===== src/rtl/main_memory_arbiter_if.sv =====
// Main-memory port A bundle shared by the two requesters, the arbiter and the memory.
// The slave modport is the arbiter's view. The master modport is the requester/memory side.
interface main_memory_arbiter_if;
  logic        req0_req;
  logic        req0_we;
  logic [31:0] req0_addr;
  logic [31:0] req0_wdata;
  logic        req0_gnt;
  logic        req0_rvalid;
  logic [31:0] req0_rdata;
  logic        req0_err;

  logic        req1_req;
  logic        req1_we;
  logic [31:0] req1_addr;
  logic [31:0] req1_wdata;
  logic        req1_gnt;
  logic        req1_rvalid;
  logic [31:0] req1_rdata;
  logic        req1_err;

  logic        mem_wen;
  logic        mem_ren;
  logic [31:0] mem_addr;
  logic [31:0] mem_wdata;
  logic [31:0] mem_rdata;

  modport slave (
    input  req0_req, req0_we, req0_addr, req0_wdata,
    output req0_gnt, req0_rvalid, req0_rdata, req0_err,
    input  req1_req, req1_we, req1_addr, req1_wdata,
    output req1_gnt, req1_rvalid, req1_rdata, req1_err,
    output mem_wen, mem_ren, mem_addr, mem_wdata,
    input  mem_rdata
  );

  modport master (
    output req0_req, req0_we, req0_addr, req0_wdata,
    input  req0_gnt, req0_rvalid, req0_rdata, req0_err,
    output req1_req, req1_we, req1_addr, req1_wdata,
    input  req1_gnt, req1_rvalid, req1_rdata, req1_err,
    input  mem_wen, mem_ren, mem_addr, mem_wdata,
    output mem_rdata
  );
endinterface


===== src/rtl/main_memory_arbiter.sv =====
// Two-requester arbiter for main-memory port A.
// It issues one registered single-cycle command per grant and sends back a one-cycle response for reads and out-of-range accesses.
module main_memory_arbiter #(
  parameter logic [31:0] MEMORY_SIZE = 32'h0000_0083,
  parameter bit          FIXED_PRIO  = 1'b0
) (
  input logic clk,
  input logic rst_n,
  main_memory_arbiter_if.slave bus
);

  typedef enum logic [1:0] {IDLE = 2'd0, ISSUE = 2'd1, RESP = 2'd2} state_e;

  state_e      state_q;
  logic        last_gnt_q, win_q, we_q, oor_q;
  logic        req0_gnt_q, req1_gnt_q, req0_rvalid_q, req1_rvalid_q, req0_err_q, req1_err_q;
  logic [31:0] req0_rdata_q, req1_rdata_q;
  logic        mem_wen_q, mem_ren_q;
  logic [31:0] mem_addr_q, mem_wdata_q;

  logic        any_d, win_d, sel_we_d, in_range_d;
  logic [31:0] sel_addr_d, sel_wdata_d;

  // Pick the winner: contention goes to the requester not granted last, unless priority is fixed
  always_comb begin
    any_d = bus.req0_req | bus.req1_req;
    win_d = 1'b0;
    if (bus.req0_req && bus.req1_req) begin
      if (FIXED_PRIO != 1'b0) begin
        win_d = 1'b0;
      end else begin
        win_d = ~last_gnt_q;
      end
    end else if (bus.req1_req) begin
      win_d = 1'b1;
    end else begin
      win_d = 1'b0;
    end
    sel_we_d    = win_d ? bus.req1_we    : bus.req0_we;
    sel_addr_d  = win_d ? bus.req1_addr  : bus.req0_addr;
    sel_wdata_d = win_d ? bus.req1_wdata : bus.req0_wdata;
    in_range_d  = (sel_addr_d < MEMORY_SIZE);
  end

  // Arbitration FSM with registered handshake, response and memory-command outputs
  always_ff @(posedge clk or negedge rst_n) begin
    if (!rst_n) begin
      state_q       <= IDLE;
      last_gnt_q    <= 1'b1;
      win_q         <= 1'b0;
      we_q          <= 1'b0;
      oor_q         <= 1'b0;
      req0_gnt_q    <= 1'b0;
      req1_gnt_q    <= 1'b0;
      req0_rvalid_q <= 1'b0;
      req1_rvalid_q <= 1'b0;
      req0_err_q    <= 1'b0;
      req1_err_q    <= 1'b0;
      req0_rdata_q  <= 32'h0000_0000;
      req1_rdata_q  <= 32'h0000_0000;
      mem_wen_q     <= 1'b0;
      mem_ren_q     <= 1'b0;
      mem_addr_q    <= 32'h0000_0000;
      mem_wdata_q   <= 32'h0000_0000;
    end else begin
      case (state_q)
        IDLE, RESP: begin
          req0_rvalid_q <= 1'b0;
          req1_rvalid_q <= 1'b0;
          req0_err_q    <= 1'b0;
          req1_err_q    <= 1'b0;
          if (any_d) begin
            state_q     <= ISSUE;
            win_q       <= win_d;
            we_q        <= sel_we_d;
            oor_q       <= ~in_range_d;
            last_gnt_q  <= win_d;
            req0_gnt_q  <= ~win_d;
            req1_gnt_q  <= win_d;
            mem_addr_q  <= sel_addr_d;
            mem_wdata_q <= sel_wdata_d;
            mem_ren_q   <= in_range_d & ~sel_we_d;
            mem_wen_q   <= in_range_d & sel_we_d;
          end else begin
            state_q <= IDLE;
          end
        end
        ISSUE: begin
          req0_gnt_q <= 1'b0;
          req1_gnt_q <= 1'b0;
          mem_ren_q  <= 1'b0;
          mem_wen_q  <= 1'b0;
          // In-range writes complete silently; everything else gets a response
          if (!we_q || oor_q) begin
            state_q <= RESP;
            if (win_q) begin
              req1_rvalid_q <= 1'b1;
              req1_err_q    <= oor_q;
              req1_rdata_q  <= oor_q ? 32'h0000_0000 : bus.mem_rdata;
            end else begin
              req0_rvalid_q <= 1'b1;
              req0_err_q    <= oor_q;
              req0_rdata_q  <= oor_q ? 32'h0000_0000 : bus.mem_rdata;
            end
          end else begin
            state_q <= IDLE;
          end
        end
        default: begin
          state_q       <= IDLE;
          req0_gnt_q    <= 1'b0;
          req1_gnt_q    <= 1'b0;
          req0_rvalid_q <= 1'b0;
          req1_rvalid_q <= 1'b0;
          req0_err_q    <= 1'b0;
          req1_err_q    <= 1'b0;
          mem_ren_q     <= 1'b0;
          mem_wen_q     <= 1'b0;
        end
      endcase
    end
  end

  assign bus.req0_gnt    = req0_gnt_q;
  assign bus.req1_gnt    = req1_gnt_q;
  assign bus.req0_rvalid = req0_rvalid_q;
  assign bus.req1_rvalid = req1_rvalid_q;
  assign bus.req0_err    = req0_err_q;
  assign bus.req1_err    = req1_err_q;
  assign bus.req0_rdata  = req0_rdata_q;
  assign bus.req1_rdata  = req1_rdata_q;
  assign bus.mem_wen     = mem_wen_q;
  assign bus.mem_ren     = mem_ren_q;
  assign bus.mem_addr    = mem_addr_q;
  assign bus.mem_wdata   = mem_wdata_q;

endmodule


===== src/flat_wrapper.sv =====
// flat-port wrapper written by rule: the top's interface ports become plain ports
module main_memory_arbiter_flat 
#(
  parameter logic [31:0] MEMORY_SIZE = 32'h0000_0083,
  parameter bit          FIXED_PRIO  = 1'b0
)
  (clk, rst_n, bus_req0_req, bus_req0_we, bus_req0_addr, bus_req0_wdata, bus_req0_gnt, bus_req0_rvalid, bus_req0_rdata, bus_req0_err, bus_req1_req, bus_req1_we, bus_req1_addr, bus_req1_wdata, bus_req1_gnt, bus_req1_rvalid, bus_req1_rdata, bus_req1_err, bus_mem_wen, bus_mem_ren, bus_mem_addr, bus_mem_wdata, bus_mem_rdata);
  main_memory_arbiter_if bus_i ();
  input logic clk;
  input logic rst_n;
  input wire logic [$bits(bus_i.req0_req)-1:0] bus_req0_req;
  input wire logic [$bits(bus_i.req0_we)-1:0] bus_req0_we;
  input wire logic [$bits(bus_i.req0_addr)-1:0] bus_req0_addr;
  input wire logic [$bits(bus_i.req0_wdata)-1:0] bus_req0_wdata;
  output wire logic [$bits(bus_i.req0_gnt)-1:0] bus_req0_gnt;
  output wire logic [$bits(bus_i.req0_rvalid)-1:0] bus_req0_rvalid;
  output wire logic [$bits(bus_i.req0_rdata)-1:0] bus_req0_rdata;
  output wire logic [$bits(bus_i.req0_err)-1:0] bus_req0_err;
  input wire logic [$bits(bus_i.req1_req)-1:0] bus_req1_req;
  input wire logic [$bits(bus_i.req1_we)-1:0] bus_req1_we;
  input wire logic [$bits(bus_i.req1_addr)-1:0] bus_req1_addr;
  input wire logic [$bits(bus_i.req1_wdata)-1:0] bus_req1_wdata;
  output wire logic [$bits(bus_i.req1_gnt)-1:0] bus_req1_gnt;
  output wire logic [$bits(bus_i.req1_rvalid)-1:0] bus_req1_rvalid;
  output wire logic [$bits(bus_i.req1_rdata)-1:0] bus_req1_rdata;
  output wire logic [$bits(bus_i.req1_err)-1:0] bus_req1_err;
  output wire logic [$bits(bus_i.mem_wen)-1:0] bus_mem_wen;
  output wire logic [$bits(bus_i.mem_ren)-1:0] bus_mem_ren;
  output wire logic [$bits(bus_i.mem_addr)-1:0] bus_mem_addr;
  output wire logic [$bits(bus_i.mem_wdata)-1:0] bus_mem_wdata;
  input wire logic [$bits(bus_i.mem_rdata)-1:0] bus_mem_rdata;
  assign bus_i.req0_req = bus_req0_req;
  assign bus_i.req0_we = bus_req0_we;
  assign bus_i.req0_addr = bus_req0_addr;
  assign bus_i.req0_wdata = bus_req0_wdata;
  assign bus_req0_gnt = bus_i.req0_gnt;
  assign bus_req0_rvalid = bus_i.req0_rvalid;
  assign bus_req0_rdata = bus_i.req0_rdata;
  assign bus_req0_err = bus_i.req0_err;
  assign bus_i.req1_req = bus_req1_req;
  assign bus_i.req1_we = bus_req1_we;
  assign bus_i.req1_addr = bus_req1_addr;
  assign bus_i.req1_wdata = bus_req1_wdata;
  assign bus_req1_gnt = bus_i.req1_gnt;
  assign bus_req1_rvalid = bus_i.req1_rvalid;
  assign bus_req1_rdata = bus_i.req1_rdata;
  assign bus_req1_err = bus_i.req1_err;
  assign bus_mem_wen = bus_i.mem_wen;
  assign bus_mem_ren = bus_i.mem_ren;
  assign bus_mem_addr = bus_i.mem_addr;
  assign bus_mem_wdata = bus_i.mem_wdata;
  assign bus_i.mem_rdata = bus_mem_rdata;
  main_memory_arbiter #(.MEMORY_SIZE(MEMORY_SIZE), .FIXED_PRIO(FIXED_PRIO)) u_core (.clk(clk), .rst_n(rst_n), .bus(bus_i));
endmodule

===== config.mk =====
export PLATFORM = ihp-sg13g2
export DESIGN_NAME = main_memory_arbiter_flat
export DESIGN_NICKNAME = d
export VERILOG_FILES = /design/src/rtl/main_memory_arbiter_if.sv /design/src/rtl/main_memory_arbiter.sv /design/src/flat_wrapper.sv
export SDC_FILE = /design/constraint.sdc
export NUM_CORES = 1
export LEC_CHECK = 0
export BUFFER_PORTS_ARGS = -buffer_cell sg13g2_buf_4
export CORE_MARGIN = 24
export CORE_UTILIZATION = 53
export DETAILED_ROUTE_END_ITERATION = 8
export GPL_ROUTABILITY_DRIVEN = 0
export PLACE_DENSITY = 0.9
export SLEW_MARGIN = 0
export SYNTH_ARGS = -nofsm -noshare
export SYNTH_HDL_FRONTEND = slang
export SYNTH_SLANG_ARGS = --single-unit

===== constraint.sdc =====
create_clock -name clk -period 1.9 [get_ports clk]
set_input_delay 0.19 -clock clk [delete_from_list [all_inputs] [get_ports clk]]
set_output_delay 0.19 -clock clk [all_outputs]
set_load 0.01 [all_outputs]

===== ihp-sg13g2_excerpts/config.mk =====
# From ihp-sg13g2/config.mk (excerpt)
# A value set with ?= is a default, which the design's own settings replace.
export DONT_USE_CELLS += \
sg13g2_lgcp_1 \
sg13g2_sighold \
sg13g2_slgcp_1 \
sg13g2_dfrbp_2
export CORE_MARGIN ?= 17.5
export PLACE_DENSITY ?= 0.65
export MIN_ROUTING_LAYER    ?= Metal2
export MAX_ROUTING_LAYER    ?= Metal5

===== ihp-sg13g2_excerpts/tech.lef =====
# From ihp-sg13g2/lef/sg13g2_tech.lef (excerpt)
LAYER Metal2
  TYPE ROUTING ;
  DIRECTION VERTICAL ;
  PITCH 0.48 ;
  WIDTH 0.20 ;
END Metal2
LAYER Metal3
  TYPE ROUTING ;
  DIRECTION HORIZONTAL ;
  PITCH 0.42 ;
  WIDTH 0.20 ;
END Metal3
LAYER Metal4
  TYPE ROUTING ;
  DIRECTION VERTICAL ;
  PITCH 0.48 ;
  WIDTH 0.20 ;
END Metal4
LAYER Metal5
  TYPE ROUTING ;
  DIRECTION HORIZONTAL ;
  PITCH 0.42 ;
  WIDTH 0.20 ;
END Metal5
# From ihp-sg13g2/lef/sg13g2_stdcell.lef (excerpt)
SITE CoreSite
  CLASS CORE ;
  SIZE 0.48 BY 3.78 ;
END CoreSite

===== ihp-sg13g2_excerpts/setRC.tcl =====
# From ihp-sg13g2/setRC.tcl (excerpt)
# Resistance in kohm and capacitance in pF, per um of wire. Final timing uses extracted values instead.
set_layer_rc -layer Metal2 -resistance 2.53519E-03 -capacitance 1.69121E-04
set_layer_rc -layer Metal3 -resistance 1.54329E-03 -capacitance 1.82832E-04
set_layer_rc -layer Metal4 -resistance 6.31424E-04 -capacitance 1.66454E-04
set_layer_rc -layer Metal5 -resistance 6.84051E-04 -capacitance 8.57431E-05
set_wire_rc -signal -resistance 2.07259E-03 -capacitance 1.73072E-04
set_wire_rc -clock -resistance 2.48603E-03 -capacitance 1.44812E-04

===== ihp-sg13g2_excerpts/cells.lib =====
/* Excerpt of the cell library that the flow read, with its values unchanged. Cells: for some kinds
   of gate, the type with the most total area after synthesis of run 1. Some cells of the worst
   setup path after layout of run 1 are included. Delay tables are given for some arcs of that path,
   cut to the rows and columns near its slews and loads. Of an arc's conditions, only those that set
   its delay on the path are kept. Further tables are examples, with their first few index points
   only. Other cells, attributes and tables are omitted. */
/* ihp-sg13g2/lib/sg13g2_stdcell_typ_1p20V_25C.lib */
library (sg13g2_stdcell_typ_1p20V_25C) {
  delay_model : table_lookup;
  capacitive_load_unit (1,pf);
  leakage_power_unit : "1pW";
  time_unit : "1ns";
  voltage_unit : "1V";
  nom_temperature : 25;
  nom_voltage : 1.2;
  operating_conditions (sg13g2_stdcell_typ_1p20V_25C) {
    process : 1;
    temperature : 25;
    voltage : 1.2;
  }
  power_lut_template (POWER_7x7ds1) {
    variable_1 : input_transition_time;
    variable_2 : total_output_net_capacitance;
  }
  lu_table_template (TIMING_DELAY_7x7ds1) {
    variable_1 : input_net_transition;
    variable_2 : total_output_net_capacitance;
  }
  power_lut_template (passive_POWER_7x1ds1) {
    variable_1 : input_transition_time;
  }
  cell (sg13g2_a22oi_1) {
    area : 10.8486;
    pin (Y) {
      direction : "output";
      function : "!((A1*A2)+(B1*B2))";
      timing () {
        related_pin : "A2";
        timing_sense : negative_unate;
        timing_type : combinational;
        when : "(A1 * B1)";
        cell_fall (TIMING_DELAY_7x7ds1) {
          index_1 ("0.0966, 0.174, 0.3294");
          index_2 ("0.001, 0.0234");
          values ( \
            "0.0785711, 0.180684", \
            "0.0991092, 0.213344", \
            "0.128457, 0.267354" \
          );
        }
      }
    }
    pin (A1) {
      direction : "input";
      capacitance : 0.00310361;
    }
    pin (A2) {
      direction : "input";
      capacitance : 0.00309569;
    }
    pin (B1) {
      direction : "input";
      capacitance : 0.00303787;
    }
    pin (B2) {
      direction : "input";
      capacitance : 0.00301539;
    }
  }
  cell (sg13g2_dfrbpq_1) {
    area : 48.9888;
    cell_leakage_power : 510.516;
    pin (Q) {
      direction : "output";
      function : "IQ";
    }
    pin (CLK) {
      direction : "input";
      capacitance : 0.00276968;
      internal_power () {
        rise_power (passive_POWER_7x1ds1) {
          index_1 ("0.0186, 0.0966");
          values ( \
            "0.0110468, 0.0106605" \
          );
        }
      }
    }
    pin (D) {
      direction : "input";
      capacitance : 0.00141962;
    }
    pin (RESET_B) {
      direction : "input";
      capacitance : 0.00508666;
    }
    ff (IQ,IQN) {
      clear : "RESET_B'";
      clocked_on : "CLK";
      next_state : "D";
    }
  }
  cell (sg13g2_dlygate4sd3_1) {
    area : 16.3296;
    pin (X) {
      direction : "output";
      function : "A";
      timing () {
        related_pin : "A";
        timing_sense : positive_unate;
        timing_type : combinational;
        cell_fall (TIMING_DELAY_7x7ds1) {
          index_1 ("0.0186, 0.0966");
          index_2 ("0.001, 0.0234");
          values ( \
            "0.35893, 0.437052", \
            "0.402075, 0.480173" \
          );
        }
      }
    }
    pin (A) {
      direction : "input";
      capacitance : 0.00150175;
    }
  }
  cell (sg13g2_mux2_1) {
    area : 18.144;
    cell_leakage_power : 246.339;
    pin (X) {
      direction : "output";
      function : "(!S*A0)+(S*A1)";
      internal_power () {
        related_pin : "S";
        rise_power (POWER_7x7ds1) {
          index_1 ("0.0186, 0.0966");
          index_2 ("0.001, 0.0234");
          values ( \
            "0.00907677, 0.00945737", \
            "0.00898543, 0.00934673" \
          );
        }
      }
    }
    pin (A0) {
      direction : "input";
      capacitance : 0.00278055;
    }
    pin (A1) {
      direction : "input";
      capacitance : 0.00288461;
    }
    pin (S) {
      direction : "input";
      capacitance : 0.00505031;
    }
  }
  cell (sg13g2_nand2_1) {
    area : 7.2576;
    cell_leakage_power : 81.2456;
    pin (Y) {
      direction : "output";
      function : "!(A*B)";
    }
    pin (A) {
      direction : "input";
      capacitance : 0.00288593;
    }
    pin (B) {
      direction : "input";
      capacitance : 0.00297812;
    }
  }
  cell (sg13g2_nand2b_1) {
    area : 9.072;
    pin (Y) {
      direction : "output";
      function : "!(!A_N*B)";
      timing () {
        related_pin : "A_N";
        timing_sense : positive_unate;
        timing_type : combinational;
        cell_fall (TIMING_DELAY_7x7ds1) {
          index_1 ("0.0186, 0.0966, 0.174");
          index_2 ("0.001, 0.0234, 0.039");
          values ( \
            "0.0626503, 0.158686, 0.222765", \
            "0.0948581, 0.191487, 0.25572", \
            "0.11484, 0.211766, 0.276001" \
          );
        }
      }
    }
    pin (A_N) {
      direction : "input";
      capacitance : 0.00224218;
    }
    pin (B) {
      direction : "input";
      capacitance : 0.00302537;
    }
  }
  cell (sg13g2_o21ai_1) {
    area : 9.072;
    cell_leakage_power : 126.64;
    pin (Y) {
      direction : "output";
      function : "!((A1+A2)*B1)";
      timing () {
        related_pin : "B1";
        timing_sense : negative_unate;
        timing_type : combinational;
        when : "(!A1 * A2)";
        cell_rise (TIMING_DELAY_7x7ds1) {
          index_1 ("0.0186, 0.0966, 0.174");
          index_2 ("0.001, 0.0234, 0.039");
          values ( \
            "0.0262113, 0.103863, 0.156151", \
            "0.049992, 0.147256, 0.200681", \
            "0.0625123, 0.18345, 0.241251" \
          );
        }
      }
    }
    pin (A1) {
      direction : "input";
      capacitance : 0.00337155;
    }
    pin (A2) {
      direction : "input";
      capacitance : 0.0033406;
    }
    pin (B1) {
      direction : "input";
      capacitance : 0.00320963;
    }
  }
}

### Word level (Yosys, flattened, before mapping)

Index checks and enable logic that the tools add are counted.

* output and inout bits: 136
* latch bits: 0
* RAM bits: 0
* ROM bits: 0
* register bits after elaboration: 142
* memories: 0
* word-level logic and storage cells: 71
* input port bits: 166

* magnitude comparators: 1
* eq/ne operators: 6
* reduce and logical (&&, ||, !) cells: 10
* add/subtract/negate cells: 0
* $mul: 0
* bitwise operators: 8
* multiplexer cells: 29
* div/mod/pow operators: 0
* shifts and indexed selects: 0

Operators with widths (number)
* 32-bit 2-to-1 mux: 3
* 32-bit by 8-bit < comparator with 1-bit output, second input constant: 1
* 1-bit 2-to-1 mux: 24
* 2-bit by 1-bit != test with 1-bit output, second input constant: 3
* 2-bit AND reduction: 3
* 3-bit AND reduction: 2
* 1-bit NOT: 5
* 2-bit case mux with 2 select lines: 1
* 1-bit bitwise AND: 2
* 2-bit by 1-bit == test with 1-bit output, second input constant: 1
* 2-bit == test, second input constant: 1
* 2-bit logical NOT: 1
* 2-bit 2-to-1 mux: 1
* 2-bit != test, second input constant: 1
* 2-bit OR reduction: 1
* 1-bit logical AND: 1
* 1-bit logical NOT: 1
* 1-bit logical OR: 1
* 1-bit bitwise OR: 1

### Depth between registers and ports, before layout

Gate-level depths: netlist of run 1.

* depth in word-level cells: 7
* mapped depth: 8
* mapped depth without buffers: 5

### Least setup slack after synthesis of run 1

Ideal clock, no wire load.

* kind: input port to flip-flop
* start point: in bus_req0_req
* end point: reg u_core.mem_ren_q (netlist: u_core.bus.mem_ren)
* path slack: 0.915 ns
* data required time: 1.772 ns
* data arrival time: 0.857 ns
* stages on the path: 6
* path through: nor2b_2 -> nor2_2 -> buf_8 -> mux2_1 -> or4_1 -> o21ai_1

* word-level cells in the longest chain between the ends: 7

RTL lines
* start: declaration: RTL line flat_wrapper.sv:11 `input wire logic [$bits(bus_i.req0_req)-1:0] bus_req0_req;`
* 1-bit logical AND: RTL line main_memory_arbiter.sv:28 `if (bus.req0_req && bus.req1_req) begin`
* 1-bit 2-to-1 mux: RTL line main_memory_arbiter.sv:28
* 32-bit 2-to-1 mux / 1-bit 2-to-1 mux (equally long branches): RTL line main_memory_arbiter.sv:40, main_memory_arbiter.sv:39
* 32-bit by 8-bit < comparator with 1-bit output / 1-bit NOT (equally long branches): RTL line main_memory_arbiter.sv:42, main_memory_arbiter.sv:82
* 1-bit bitwise AND: RTL line main_memory_arbiter.sv:82 `mem_ren_q <= in_range_d & ~sel_we_d;`
* 1-bit 2-to-1 mux: RTL line main_memory_arbiter.sv:72 `if (any_d) begin`
* 1-bit 2-to-1 mux: RTL line main_memory_arbiter.sv:66 `case (state_q)`
* end signal: assignment: RTL line main_memory_arbiter.sv:82
* end: declaration: RTL line main_memory_arbiter.sv:18 `logic mem_wen_q, mem_ren_q;`

Parallel ways exist; a longest one is shown, timed or not. The select of a mux whose other input is x is not followed.
A chain may end at the register's enable or synchronous reset.

### Final worst setup path of run 1

* start point: reg u_core.state_q[0]
* end point: reg u_core.mem_wdata_q[9] (netlist: u_core.bus.mem_wdata[9])

* word-level cells in the longest chain between the ends: 3

RTL lines
* start: declaration: RTL line main_memory_arbiter.sv:14 `state_e state_q;`
* start signal: assignment: RTL line main_memory_arbiter.sv:48 `state_q <= IDLE;`
* start signal: assignment: RTL line main_memory_arbiter.sv:73 `state_q <= ISSUE;`
* start signal: assignment: RTL line main_memory_arbiter.sv:85 `state_q <= IDLE;`
* 2-bit == test / 2-bit logical NOT (equally long branches): RTL line main_memory_arbiter.sv:66
* 2-bit OR reduction (*): RTL line main_memory_arbiter.sv:66
* 2-bit AND reduction (no line) (*)
* end signal: assignment: RTL line main_memory_arbiter.sv:81 `mem_wdata_q <= sel_wdata_d;`
* end: declaration: RTL line main_memory_arbiter.sv:19 `logic [31:0] mem_addr_q, mem_wdata_q;`

Every way passes the cells marked *; elsewhere a longest branch is shown, timed or not.

### Use of the excerpt's cells after synthesis of run 1

Cells by type
* dfrbpq_1: number 142, area 6956.4 µm²
* mux2_1: number 65, area 1179.4 µm²
* o21ai_1: number 103, area 934.4 µm²
* nand2_1: number 72, area 522.5 µm²
* a22oi_1: number 35, area 379.7 µm²
* nand2b_1: number 37, area 335.7 µm²
* other types (17): number 123, area 1152.1 µm²
* all cells: number 577, area 11460.2 µm²

### Worst setup path after layout of run 1, arc by arc

Loads are pin plus wire capacitance. Wire resistance can move a delay away from a plain table lookup.

* kind: flip-flop to flip-flop
* launch clock arrival: 0.3592 ns

Arc by arc
* dfrbpq_1: pins CLK to Q, edge in and out rise to fall, input wire delay 0.0000 ns, input slew 0.0263 ns, fanout 5, load 0.0277 pF, cell delay 0.2223 ns
* nand2b_1: pins A_N to Y, edge in and out fall to fall, input wire delay 0.0003 ns, input slew 0.0906 ns, fanout 2, load 0.0124 pF, cell delay 0.1416 ns
* nor2_2: pins A to Y, edge in and out fall to rise, input wire delay 0.0002 ns, input slew 0.0837 ns, fanout 8, load 0.0488 pF, cell delay 0.2057 ns
* buf_1: pins A to X, edge in and out rise to rise, input wire delay 0.0005 ns, input slew 0.2136 ns, fanout 3, load 0.0193 pF, cell delay 0.1662 ns
* buf_1: pins A to X, edge in and out rise to rise, input wire delay 0.0005 ns, input slew 0.0886 ns, fanout 8, load 0.0374 pF, cell delay 0.1844 ns
* a22oi_1: pins A2 to Y, edge in and out rise to fall, input wire delay 0.0008 ns, input slew 0.1576 ns, fanout 1, load 0.0032 pF, cell delay 0.1055 ns
* dlygate4sd3_1: pins A to X, edge in and out fall to fall, input wire delay 0.0000 ns, input slew 0.0612 ns, fanout 1, load 0.0055 pF, cell delay 0.3982 ns
* o21ai_1: pins B1 to Y, edge in and out fall to rise, input wire delay 0.0000 ns, input slew 0.0438 ns, fanout 1, load 0.0022 pF, cell delay 0.0382 ns

* data arrival time: 1.8236 ns
* data required time: 2.1432 ns
* path slack: 0.3196 ns

==> flow_metrics.env, run 1 <==
export IMPL_die_area_um2=38000
export IMPL_p_sw_frac=0.193
export IMPL_core_area_um2=21100
export IMPL_initial_utilization=0.543
export IMPL_final_setup_tns_ns=0
export IMPL_cts_reportedPaths_clkPinSlew_ns=0.03
export IMPL_synth_avg_cell_area_um2=19.9
export IMPL_ys_ff_latch=142
export IMPL_timing_final_hold_violations=0
export IMPL_worst_path_max_fanout=8
export IMPL_yosysWarningCount=1
export IMPL_timing_max_slew_rel_slack=0.868
export IMPL_holdCritPathClass="primary input to register"
export IMPL_fraction_of_layout_cells_with_a_size_suffix_above_1=0.354
export IMPL_floorplan_rows=38
export IMPL_drv_max_cap_violation_count=0
export IMPL_status="finished with violations"
export IMPL_tightestPinTransition_ns=0.330
export IMPL_placement_io_buffers=301
export IMPL_drtPass1Iterations=4
export IMPL_postRouteAntennaNets=0
export IMPL_drv_fanout=1
export IMPL_netlist_area_um2=11500
export IMPL_achievable_frequency_ghz=0.633
export IMPL_grt_pass1_wl_mm=50.8
export IMPL_detailed_place_hpwl_mm=27.5
export IMPL_cell_internal_pwr_mw=7.73
export IMPL_routed_wire_length_per_instance_um=36.8
export IMPL_critical_path_top_cell_by_count="buf_1"
export IMPL_final_setup_skew_ns=0.0223
export IMPL_wp_data_arrival_ns=1.82
export IMPL_grt_max_degree=17
export IMPL_fin_hold_ws_ns=0.0282
export IMPL_area_delta_synth_final_pct=57.7
export IMPL_timing_critical_path_required_ns=2.14
export IMPL_preCtsSetupSlack_ns=0.530
export IMPL_antenna_found_initial=0
export IMPL_nFillCells=606
export IMPL_setup_violations=0
export IMPL_initialDrtViolationCount=570
export IMPL_dr_total_vias=6256
export IMPL_clock_power_share=0.378
export IMPL_cts_tree="built"
export IMPL_seq_area_frac_synth=0.607
export IMPL_timing_critical_path_max_delay_family="buffers and inverters"
export IMPL_overall_routing_resource_usage=0.119
export IMPL_rsz0062_at_grt="false"
export IMPL_power_ir_vdd_worst_mv=9.18
export IMPL_postSynthNetCount=743
export IMPL_violations="fanout limit"
export IMPL_synth_distinct_cells=23
export IMPL_seq_pwr_share=0.481
export IMPL_total_switching_power_mw=1.85
export IMPL_finalWirelength_mm=37.2
export IMPL_cts_root_buffer="buf_8"
export IMPL_share_comb_of_total_power=0.140
export IMPL_ioPinCount=302
export IMPL_final_max_slew_viol_count=0
export IMPL_die_width_um=195
export IMPL_drt_drc_violations_left=0
export IMPL_ys_dominant_reg_cell="dfrbpq_1"
export IMPL_cts_buffers=49
export IMPL_cts_num_sinks=142
export IMPL_cp_num_buf_inv=3
export IMPL_clk_path_buf_depth=3
export IMPL_critPathSlowestCell="dlygate4sd3_1"
export IMPL_worst_case_setup_margin_in_the_final_layout_ns=0.320
export IMPL_netlist_instances=577
export IMPL_p_leak_nw=411
export IMPL_floorplan_die_height_um=195
export IMPL_timing_final_crit_share=0.832
export IMPL_tap_cell_count=0
export IMPL_grt_pass1_vias=6230
export IMPL_post_cts_setup_buffer_count=0
export IMPL_grt_ovfl_total=0
export IMPL_clkLatencyLatePin_ns=0.38
export IMPL_cp_cell_sequence="nand2b_1 > nor2_2 > buf_1 > buf_1 > a22oi_1 > dlygate4sd3_1 > o21ai_1"
export IMPL_nNetsFinal=1166
export IMPL_critPathMaxStageDelay_ns=0.40
export IMPL_post_route_min_period_ns=1.58
export IMPL_critical_path_class="register to register"
export IMPL_diodes=0
export IMPL_critPathLaunchType="register"
export IMPL_worstSetupEndpointType="register"
export IMPL_cts_htree_levels=5
export IMPL_via_per_inst=6.18
export IMPL_power_per_cell_area_nw_per_um2=530
## flip-flops by register name (all words and copies together) (netlist names)
signal / count
u_core.we_q: 1
u_core.bus.req0_rdata: 32
u_core.win_q: 1
u_core.bus.req0_gnt: 1
u_core.bus.mem_ren: 1
u_core.bus.mem_wdata: 32
u_core.last_gnt_q: 1
u_core.oor_q: 1
u_core.bus.req1_gnt: 1
u_core.bus.mem_addr: 32
u_core.state_q: 2
u_core.bus.req1_rvalid: 1
u_core.bus.req0_err: 1
u_core.bus.req1_rdata: 32
u_core.bus.req0_rvalid: 1
u_core.bus.req1_err: 1
u_core.bus.mem_wen: 1
## synth_stat cells, types with 6 or more instances
cell type / n / area, µm²
dfrbpq_1: 142 / 6960
o21ai_1: 103 / 934
nand2_1: 72 / 523
mux2_1: 65 / 1180
inv_1: 37 / 201
nand2b_1: 37 / 336
a22oi_1: 35 / 380
buf_4: 17 / 247
buf_2: 12 / 109
a21oi_1: 7 / 63.5
nor4_1: 7 / 76.2
a21o_1: 6 / 76.2
buf_1: 6 / 43.5
nor2_1: 6 / 43.5
nor3_1: 6 / 54.4
## kinds of logic (layout without fill, tap and decap cells)
kind of cell,Yosys count,count (layout),share of synthesized area
AO/OA/AOI/OAI,151,151,0.127
AND/OR/NAND/NOR,145,145,0.107
flip-flops,142,142,0.607
buffers and inverters,74,509,0.0565
multiplexers,65,65,0.103
## power groups by stage
stage               clock network, mW  logic, mW  registers [mW]
floorplan                           0      0.456            4.66
global placement                    0       1.24            4.63
finish                           3.63       1.34            4.61
CTS                              3.61       1.29            4.62
detailed placement                  0       1.28            4.64
global route                     3.78       1.43            4.64
## worst min-delay path, delay by kind of cell
family	cells	cell delay, ns
AOI/OAI and AO/OA	2	0.11
buffers and inverters	1	0.06
## cell type report
cell class,instances,area (µm²),area share
Clock buffer,49,1500,0.0832
Clock inverter,14,76.2,0.00422
Inverter,37,201,0.0111
Multi-Input combinational cell,361,3860,0.213
Sequential cell,142,6960,0.385
Timing Repair Buffer,409,5480,0.303
## cell usage in the layout (no fill, tap or decap), drive strengths merged
cell           n
buf          423
dfrbpq       142
o21ai        103
nand2         72
mux2          65
inv           51
nand2b        37
a22oi         35
dlygate4sd3   35
nor2           8
a21oi          7
nor4           7
nor3           6
a21o           6
and2           4
or4            4
or2            2
nor2b          2
nand3          2
and3           1
## through the flow
step | utilization | cells | total power [mW] | instance area (µm²)
2_1_floorplan | - | 577 | 5.12 | 11500
3_3_place_gp | 0.755 | 914 | 5.87 | 15900
3_5_place_dp | 0.755 | 914 | 5.92 | 15900
4_1_cts | 0.830 | 977 | 9.51 | 17500
5_1_grt | 0.857 | 1012 | 9.85 | 18100
6_report | 0.857 | 1012 | 9.59 | 18100
## path summary, 6_finish.rpt
kind | from | slack, ns | depth (start not counted) | to
hold / removal | bus_req1_wdata[27] | 0.03 | 3 | u_core.bus.mem_wdata[27]
max in group asynchronous | rst_n | 1.19 | 4 | u_core.bus.req1_rdata[5]
hold reg to reg | u_core.bus.req0_rvalid | 0.29 | 2 | u_core.bus.req0_rvalid
setup / recovery | u_core.state_q[0] | 0.32 | 7 | u_core.bus.mem_wdata[9]
setup reg to reg | u_core.state_q[0] | 0.32 | 7 | u_core.bus.mem_wdata[9]
min in group asynchronous | rst_n | 0.21 | 2 | u_core.bus.req0_gnt
## per-layer routing
layer   vias up  wire, µm  global-route usage  share of wire
Metal5        -         0                   0              0
Metal4        0      1160            0.000230          0.031
Metal3      213     16100               0.185           0.43
Metal2     3080     19900               0.304           0.54
Metal1     2963         -                   -              -
## repair_timing
action                                 in CTS  in global routing
endpoints found under the hold margin       0                 42
resized for setup                           0                  0
hold buffers                                0                 35
Note: power is estimated with default switching activity, not from simulation.
==> run 2, diff against run 1 <==
--- a/config.mk
+++ b/config.mk
@@ -7,10 +7,10 @@
 export LEC_CHECK = 0
 export BUFFER_PORTS_ARGS = -buffer_cell sg13g2_buf_4
 export CORE_MARGIN = 24
-export CORE_UTILIZATION = 53
+export CORE_UTILIZATION = 44
 export DETAILED_ROUTE_END_ITERATION = 8
 export GPL_ROUTABILITY_DRIVEN = 0
-export PLACE_DENSITY = 0.9
+export PLACE_DENSITY = 0.8
 export SLEW_MARGIN = 0
 export SYNTH_ARGS = -nofsm -noshare
 export SYNTH_HDL_FRONTEND = slang
==> constraint.sdc (replaced) <==
create_clock -name clk -period 1.34 [get_ports clk]
set_input_delay 0.134 -clock clk [delete_from_list [all_inputs] [get_ports clk]]
set_output_delay 0.134 -clock clk [all_outputs]
set_load 0.01 [all_outputs]
==> run 2 against run 1 <==
  * The run still ends with fanout limit unresolved
  * Hold slack got worse by 0.010 ns
  * Critical endpoint is now u_core.bus.req0_rdata[13]
  * Combinational power increased by 54%
  * First-iteration DRC count down 33%
  * Count of clock-buffer cells in the layout is the same
==> flow_metrics.env, run 2 (same netlist as run 1, synthesis figures left out) <==
export IMPL_overall_routing_resource_usage=0.111
export IMPL_drt_drc_violations_left=0
export IMPL_critPathSlowestCell="dfrbpq_1"
export IMPL_initialDrtViolationCount=383
export IMPL_final_max_slew_viol_count=0
export IMPL_grt_pass1_wl_mm=54.4
export IMPL_violations="fanout limit"
export IMPL_fin_hold_ws_ns=0.0178
export IMPL_setup_violations=0
export IMPL_area_delta_synth_final_pct=67.0
export IMPL_tap_cell_count=0
export IMPL_routed_wire_length_per_instance_um=35.0
export IMPL_floorplan_die_height_um=209
export IMPL_power_ir_vdd_worst_mv=8.15
export IMPL_wp_data_arrival_ns=1.44
export IMPL_placedInstanceArea_um2=16100
export IMPL_fraction_of_layout_cells_with_a_size_suffix_above_1=0.352
export IMPL_clk_path_buf_depth=3
export IMPL_grt_max_degree=17
export IMPL_worstSetupEndpointType="register"
export IMPL_status="finished with violations"
export IMPL_via_per_inst=5.88
export IMPL_cts_reportedPaths_clkPinSlew_ns=0.03
export IMPL_cp_num_buf_inv=2
export IMPL_cp_cell_sequence="nand2b_1 > nor2b_2 > nand2_1 > buf_4 > buf_1 > o21ai_1"
export IMPL_placement_io_buffers=301
export IMPL_layout_common_cells="buf_4, dfrbpq_1, o21ai_1"
export IMPL_critical_path_class="register to register"
export IMPL_worst_path_max_fanout=8
export IMPL_cts_tree="built"
export IMPL_initial_utilization=0.448
export IMPL_timing_final_crit_share=0.912
export IMPL_grt_pass1_vias=6711
export IMPL_timing_critical_path_required_ns=1.56
export IMPL_post_route_min_period_ns=1.22
export IMPL_finish_instance_area_um2=19100
export IMPL_antenna_found_initial=0
export IMPL_mostFrequentLayoutCell="buf_4"
export IMPL_post_cts_setup_buffer_count=0
export IMPL_timing_final_hold_violations=0
export IMPL_cts_buffers=49
export IMPL_clkLatencyLatePin_ns=0.37
export IMPL_drtPass1Iterations=5
export IMPL_dr_total_vias=6328
export IMPL_p_leak_nw=639
export IMPL_core_area_um2=25600
export IMPL_critPathMaxStageDelay_ns=0.23
export IMPL_drv_max_cap_violation_count=0
export IMPL_timing_max_slew_rel_slack=0.868
export IMPL_final_setup_tns_ns=0
export IMPL_power_per_cell_area_nw_per_um2=718
export IMPL_cts_root_buffer="buf_8"
export IMPL_ioPinCount=302
export IMPL_finalWirelength_mm=37.7
export IMPL_cts_num_sinks=142
export IMPL_nNetsFinal=1231
export IMPL_achievable_frequency_ghz=0.818
export IMPL_timing_critical_path_max_delay_family="simple AND/OR/NAND/NOR gates"
export IMPL_tightestPinTransition_ns=0.332
export IMPL_die_width_um=209
export IMPL_critPathLaunchType="register"
export IMPL_rsz0062_at_grt="false"
export IMPL_total_power_mw=13.7
export IMPL_postRouteAntennaNets=0
export IMPL_diodes=0
export IMPL_final_setup_skew_ns=0.0102
export IMPL_holdCritPathClass="primary input to register"
export IMPL_die_area_um2=43800
export IMPL_floorplan_rows=42
export IMPL_detailed_place_hpwl_mm=26.2
export IMPL_grt_ovfl_total=0
export IMPL_cts_htree_levels=5
export IMPL_drv_fanout=1
==> run 2: cell count changes in the layout (fill, tap and decap cells not counted), sizes merged <==
cell,change
dlygate4sd3,+53
buf,+12
==> run 2: area by class of cell <==
cell class	instances	area (µm²)
inverter	37	201
timing repair buffer	474	6540
sequential	142	6960
clock buffer	49	1500
multi-input combinational	361	3860
clock inverter	14	76.2
fill	939	6460
==> run 2: worst min-delay path, stage by stage <==
cell	delay (ns)
buf_4	0.07
a22oi_1	0.07
o21ai_1	0.05
==> run 2: where the power goes <==
| group | internal, mW | switching (mW) | total [mW] |
|---|---|---|---|
| Clock | 3.57 | 1.56 | 5.13 |
| Sequential | 6.34 | 0.205 | 6.54 |
| Combinational | 1.19 | 0.881 | 2.07 |
| Total | 11.1 | 2.65 | 13.7 |
==> run 2: what timing repair did <==
action,4_1_cts,5_1_grt
endpoints found under the setup margin,0,1
hold buffers,86,2
gates resized for setup,0,1
endpoints found under the hold margin,93,2
==> run 2: metal layers <==
layer | wire, µm | global-route usage
Metal3 | 16500 | 0.175
Metal2 | 19700 | 0.275
Metal4 | 1410 | 0.00484
Metal5 | 0 | 0
==> run 2: stage by stage <==
step | setup WS, ns | utilization | std cells
2_1_floorplan | 0.388 | - | 577
3_3_place_gp | 0.197 | 0.630 | 926
3_5_place_dp | 0.158 | 0.630 | 926
4_1_cts | 0.119 | 0.746 | 1075
5_1_grt | 0.0314 | 0.748 | 1077
6_report | 0.118 | 0.748 | 1077
==> run 2: worst paths after layout <==
path	start	endpoint	slack, ns	cells after the start
worst max-delay path	u_core.state_q[0]	u_core.bus.req0_rdata[13]	0.12	6
worst min-delay path	bus_req0_wdata[9]	u_core.bus.mem_wdata[9]	0.02	3
worst max register to register	u_core.state_q[0]	u_core.bus.req0_rdata[13]	0.12	6
worst min register to register	u_core.bus.req1_rdata[25]	u_core.bus.req1_rdata[25]	0.28	2
max in group asynchronous	rst_n	u_core.bus.mem_wdata[15]	0.89	3
min in group asynchronous	rst_n	u_core.bus.req1_rdata[4]	0.10	2
==> run 3, diff against run 2 <==
--- a/config.mk
+++ b/config.mk
@@ -5,12 +5,13 @@
 export SDC_FILE = /design/constraint.sdc
 export NUM_CORES = 1
 export LEC_CHECK = 0
-export BUFFER_PORTS_ARGS = -buffer_cell sg13g2_buf_4
 export CORE_MARGIN = 24
-export CORE_UTILIZATION = 44
+export CORE_UTILIZATION = 55
 export DETAILED_ROUTE_END_ITERATION = 8
+export DONT_BUFFER_PORTS = 1
 export GPL_ROUTABILITY_DRIVEN = 0
-export PLACE_DENSITY = 0.8
+export GPL_TIMING_DRIVEN = 0
+export PLACE_DENSITY = 0.79
 export SLEW_MARGIN = 0
 export SYNTH_ARGS = -nofsm -noshare
 export SYNTH_HDL_FRONTEND = slang
==> run 3 against run 2 <==
  * The run ends with hold timing, fanout limit unresolved
  * Count of clock-buffer cells in the layout stayed put
  * Die area is 16% lower
  * Hold slack worse by 0.13 ns
  * Clock power is 2% higher
  * Sequential cell count stayed put
  * Non-clock buffer count is 248 lower
==> flow_metrics.env, run 3 (same netlist as run 1, synthesis figures left out) <==
export IMPL_nNetsFinal=983
export IMPL_initialDrtViolationCount=653
export IMPL_initial_utilization=0.569
export IMPL_setup_violations=0
export IMPL_final_setup_tns_ns=0
export IMPL_clk_path_buf_depth=3
export IMPL_postRouteAntennaNets=0
export IMPL_drv_max_cap_violation_count=0
export IMPL_p_sw_frac=0.199
export IMPL_detailed_place_hpwl_mm=24.9
export IMPL_cts_root_buffer="buf_8"
export IMPL_die_area_um2=37000
export IMPL_worstSetupEndpointType="register"
export IMPL_mostFrequentLayoutCell="dlygate4sd3_1"
export IMPL_final_max_slew_viol_count=0
export IMPL_core_area_um2=20100
export IMPL_achievable_frequency_ghz=0.747
export IMPL_fin_hold_ws_ns=-0.110
export IMPL_p_leak_nw=447
export IMPL_nFillCells=622
export IMPL_cp_cell_sequence="nor2b_2 > nor3_1 > buf_2 > buf_4 > a22oi_1 > dlygate4sd3_1 > o21ai_1"
export IMPL_overall_routing_resource_usage=0.139
export IMPL_grt_ovfl_total=0
export IMPL_timing_final_hold_violations=142
export IMPL_area_delta_synth_final_pct=39.8
export IMPL_violations="hold timing, fanout limit"
export IMPL_ioPinCount=302
export IMPL_dp_cells=612
export IMPL_grt_pass1_wl_mm=54.4
export IMPL_die_width_um=192
export IMPL_power_ir_vdd_worst_mv=15.5
export IMPL_cts_reportedPaths_clkPinSlew_ns=0.03
export IMPL_grt_pass1_vias=5927
export IMPL_floorplan_rows=37
export IMPL_total_switching_power_mw=2.65
export IMPL_timing_max_slew_rel_slack=0.888
export IMPL_cts_tree="built"
export IMPL_stdcell_count=829
export IMPL_timing_critical_path_required_ns=1.56
export IMPL_critPathSlowestCell="dlygate4sd3_1"
export IMPL_power_per_cell_area_nw_per_um2=831
export IMPL_diodes=0
export IMPL_cts_num_sinks=142
export IMPL_critical_path_class="register to register"
export IMPL_seq_pwr_share=0.508
export IMPL_total_power_mw=13.3
export IMPL_clkLatencyLatePin_ns=0.37
export IMPL_routed_wire_length_per_instance_um=49.1
export IMPL_wp_data_arrival_ns=1.55
export IMPL_cts_buffers=49
export IMPL_critPathLaunchType="register"
export IMPL_holdCritPathClass="primary input to async pin"
export IMPL_floorplan_die_height_um=192
export IMPL_layout_common_cells="dlygate4sd3_1, dfrbpq_1, o21ai_1"
export IMPL_critPathMaxStageDelay_ns=0.41
export IMPL_fraction_of_layout_cells_with_a_size_suffix_above_1=0.139
export IMPL_placement_io_buffers=0
export IMPL_cell_internal_pwr_mw=10.7
export IMPL_drtPass1Iterations=5
export IMPL_status="finished with violations"
export IMPL_drt_drc_violations_left=0
export IMPL_dr_total_vias=6196
export IMPL_tightestPinTransition_ns=0.280
export IMPL_clock_power_share=0.391
export IMPL_final_setup_skew_ns=0.0118
export IMPL_cts_htree_levels=5
export IMPL_share_comb_of_total_power=0.101
export IMPL_timing_final_crit_share=0.999
export IMPL_grt_max_degree=143
export IMPL_drv_fanout=1
export IMPL_tap_cell_count=0
export IMPL_via_per_inst=7.47
export IMPL_worst_path_max_fanout=8
export IMPL_post_route_min_period_ns=1.34
export IMPL_worst_r2r_setup_slack_ns=0.002
export IMPL_antenna_found_initial=0
export IMPL_finalWirelength_mm=40.7
-- run 3: cell types whose count changed in the layout (fill, tap and decap cells not counted) --
cell | before | now
nand2_2 | 1 | 5
dlygate4sd3_1 | 88 | 151
nand2_1 | 71 | 67
dfrbpq_1 | 142 | 141
buf_2 | 13 | 17
buf_8 | 35 | 42
buf_4 | 310 | 30
dfrbpq_2 | 0 | 1
buf_1 | 61 | 19
-- run 3: power by group through the flow --
stage,Clock [mW],Combinational (mW),Sequential [mW]
after global placement,0,0.769,6.77
after detailed placement,0,0.879,6.77
after floorplan,0,0.646,6.61
after CTS,5.14,1.17,6.74
after global routing,5.42,1.42,6.79
final,5.21,1.34,6.75
-- run 3: area by class of cell --
| cell class | count | area (µm²) | area share |
|---|---|---|---|
| Clock buffer | 49 | 1500 | 0.0939 |
| Inverter | 37 | 201 | 0.0126 |
| Timing Repair Buffer | 189 | 2950 | 0.184 |
| Multi-Input combinational cell | 361 | 3880 | 0.242 |
| Clock inverter | 14 | 76.2 | 0.00476 |
| Sequential cell | 142 | 6960 | 0.434 |
| Buffer | 37 | 452 | 0.0282 |
-- run 3: metal layers --
metal   up-vias  GRT usage  wire length, µm
Metal5        -          0               66
Metal4       14     0.0223             3950
Metal3      476      0.195            16300
Metal2     3090      0.359            20400
Metal1     2616          -                -
-- run 3: final timing paths --
| check | depth (start not counted) | to | from |
|---|---|---|---|
| max | 7 | u_core.bus.mem_wdata[1] | u_core.last_gnt_q |
| min | 0 | u_core.bus.mem_wdata[20] | rst_n |
| max reg2reg | 7 | u_core.bus.mem_wdata[1] | u_core.last_gnt_q |
| min reg2reg | 2 | u_core.bus.req0_rdata[21] | u_core.bus.req0_rdata[21] |
| max in group asynchronous | 0 | u_core.bus.mem_addr[4] | rst_n |
| min in group clk | 2 | u_core.bus.mem_addr[8] | bus_req0_addr[8] |
-- run 3: repair_timing --
item,CTS,global route
endpoints found under the hold margin,186,116
setup buffers,1,2
endpoints found under the setup margin,100,102
hold buffers,136,17
pin swaps,0,7
gates resized for setup,30,27
-- run 3: worst max-delay path, delay by kind of cell (launching register included) --
family | cells | cell delay, ns
AOI/OAI and AO/OA | 2 | 0.14
and+or+nand+nor | 2 | 0.17
buffers and inverters | 3 | 0.67
DFF | 1 | 0.20
-- run 3: metrics by stage --
step | instance area (µm²) | util | setup WS [ns]
after floorplan | 11500 | - | 0.388
after global placement | 11500 | 0.569 | 0.207
after detailed placement | 11700 | 0.582 | -0.323
after CTS | 15600 | 0.775 | 0.00138
after global routing | 16000 | 0.795 | -0.0844
final | 16000 | 0.795 | 0.00172
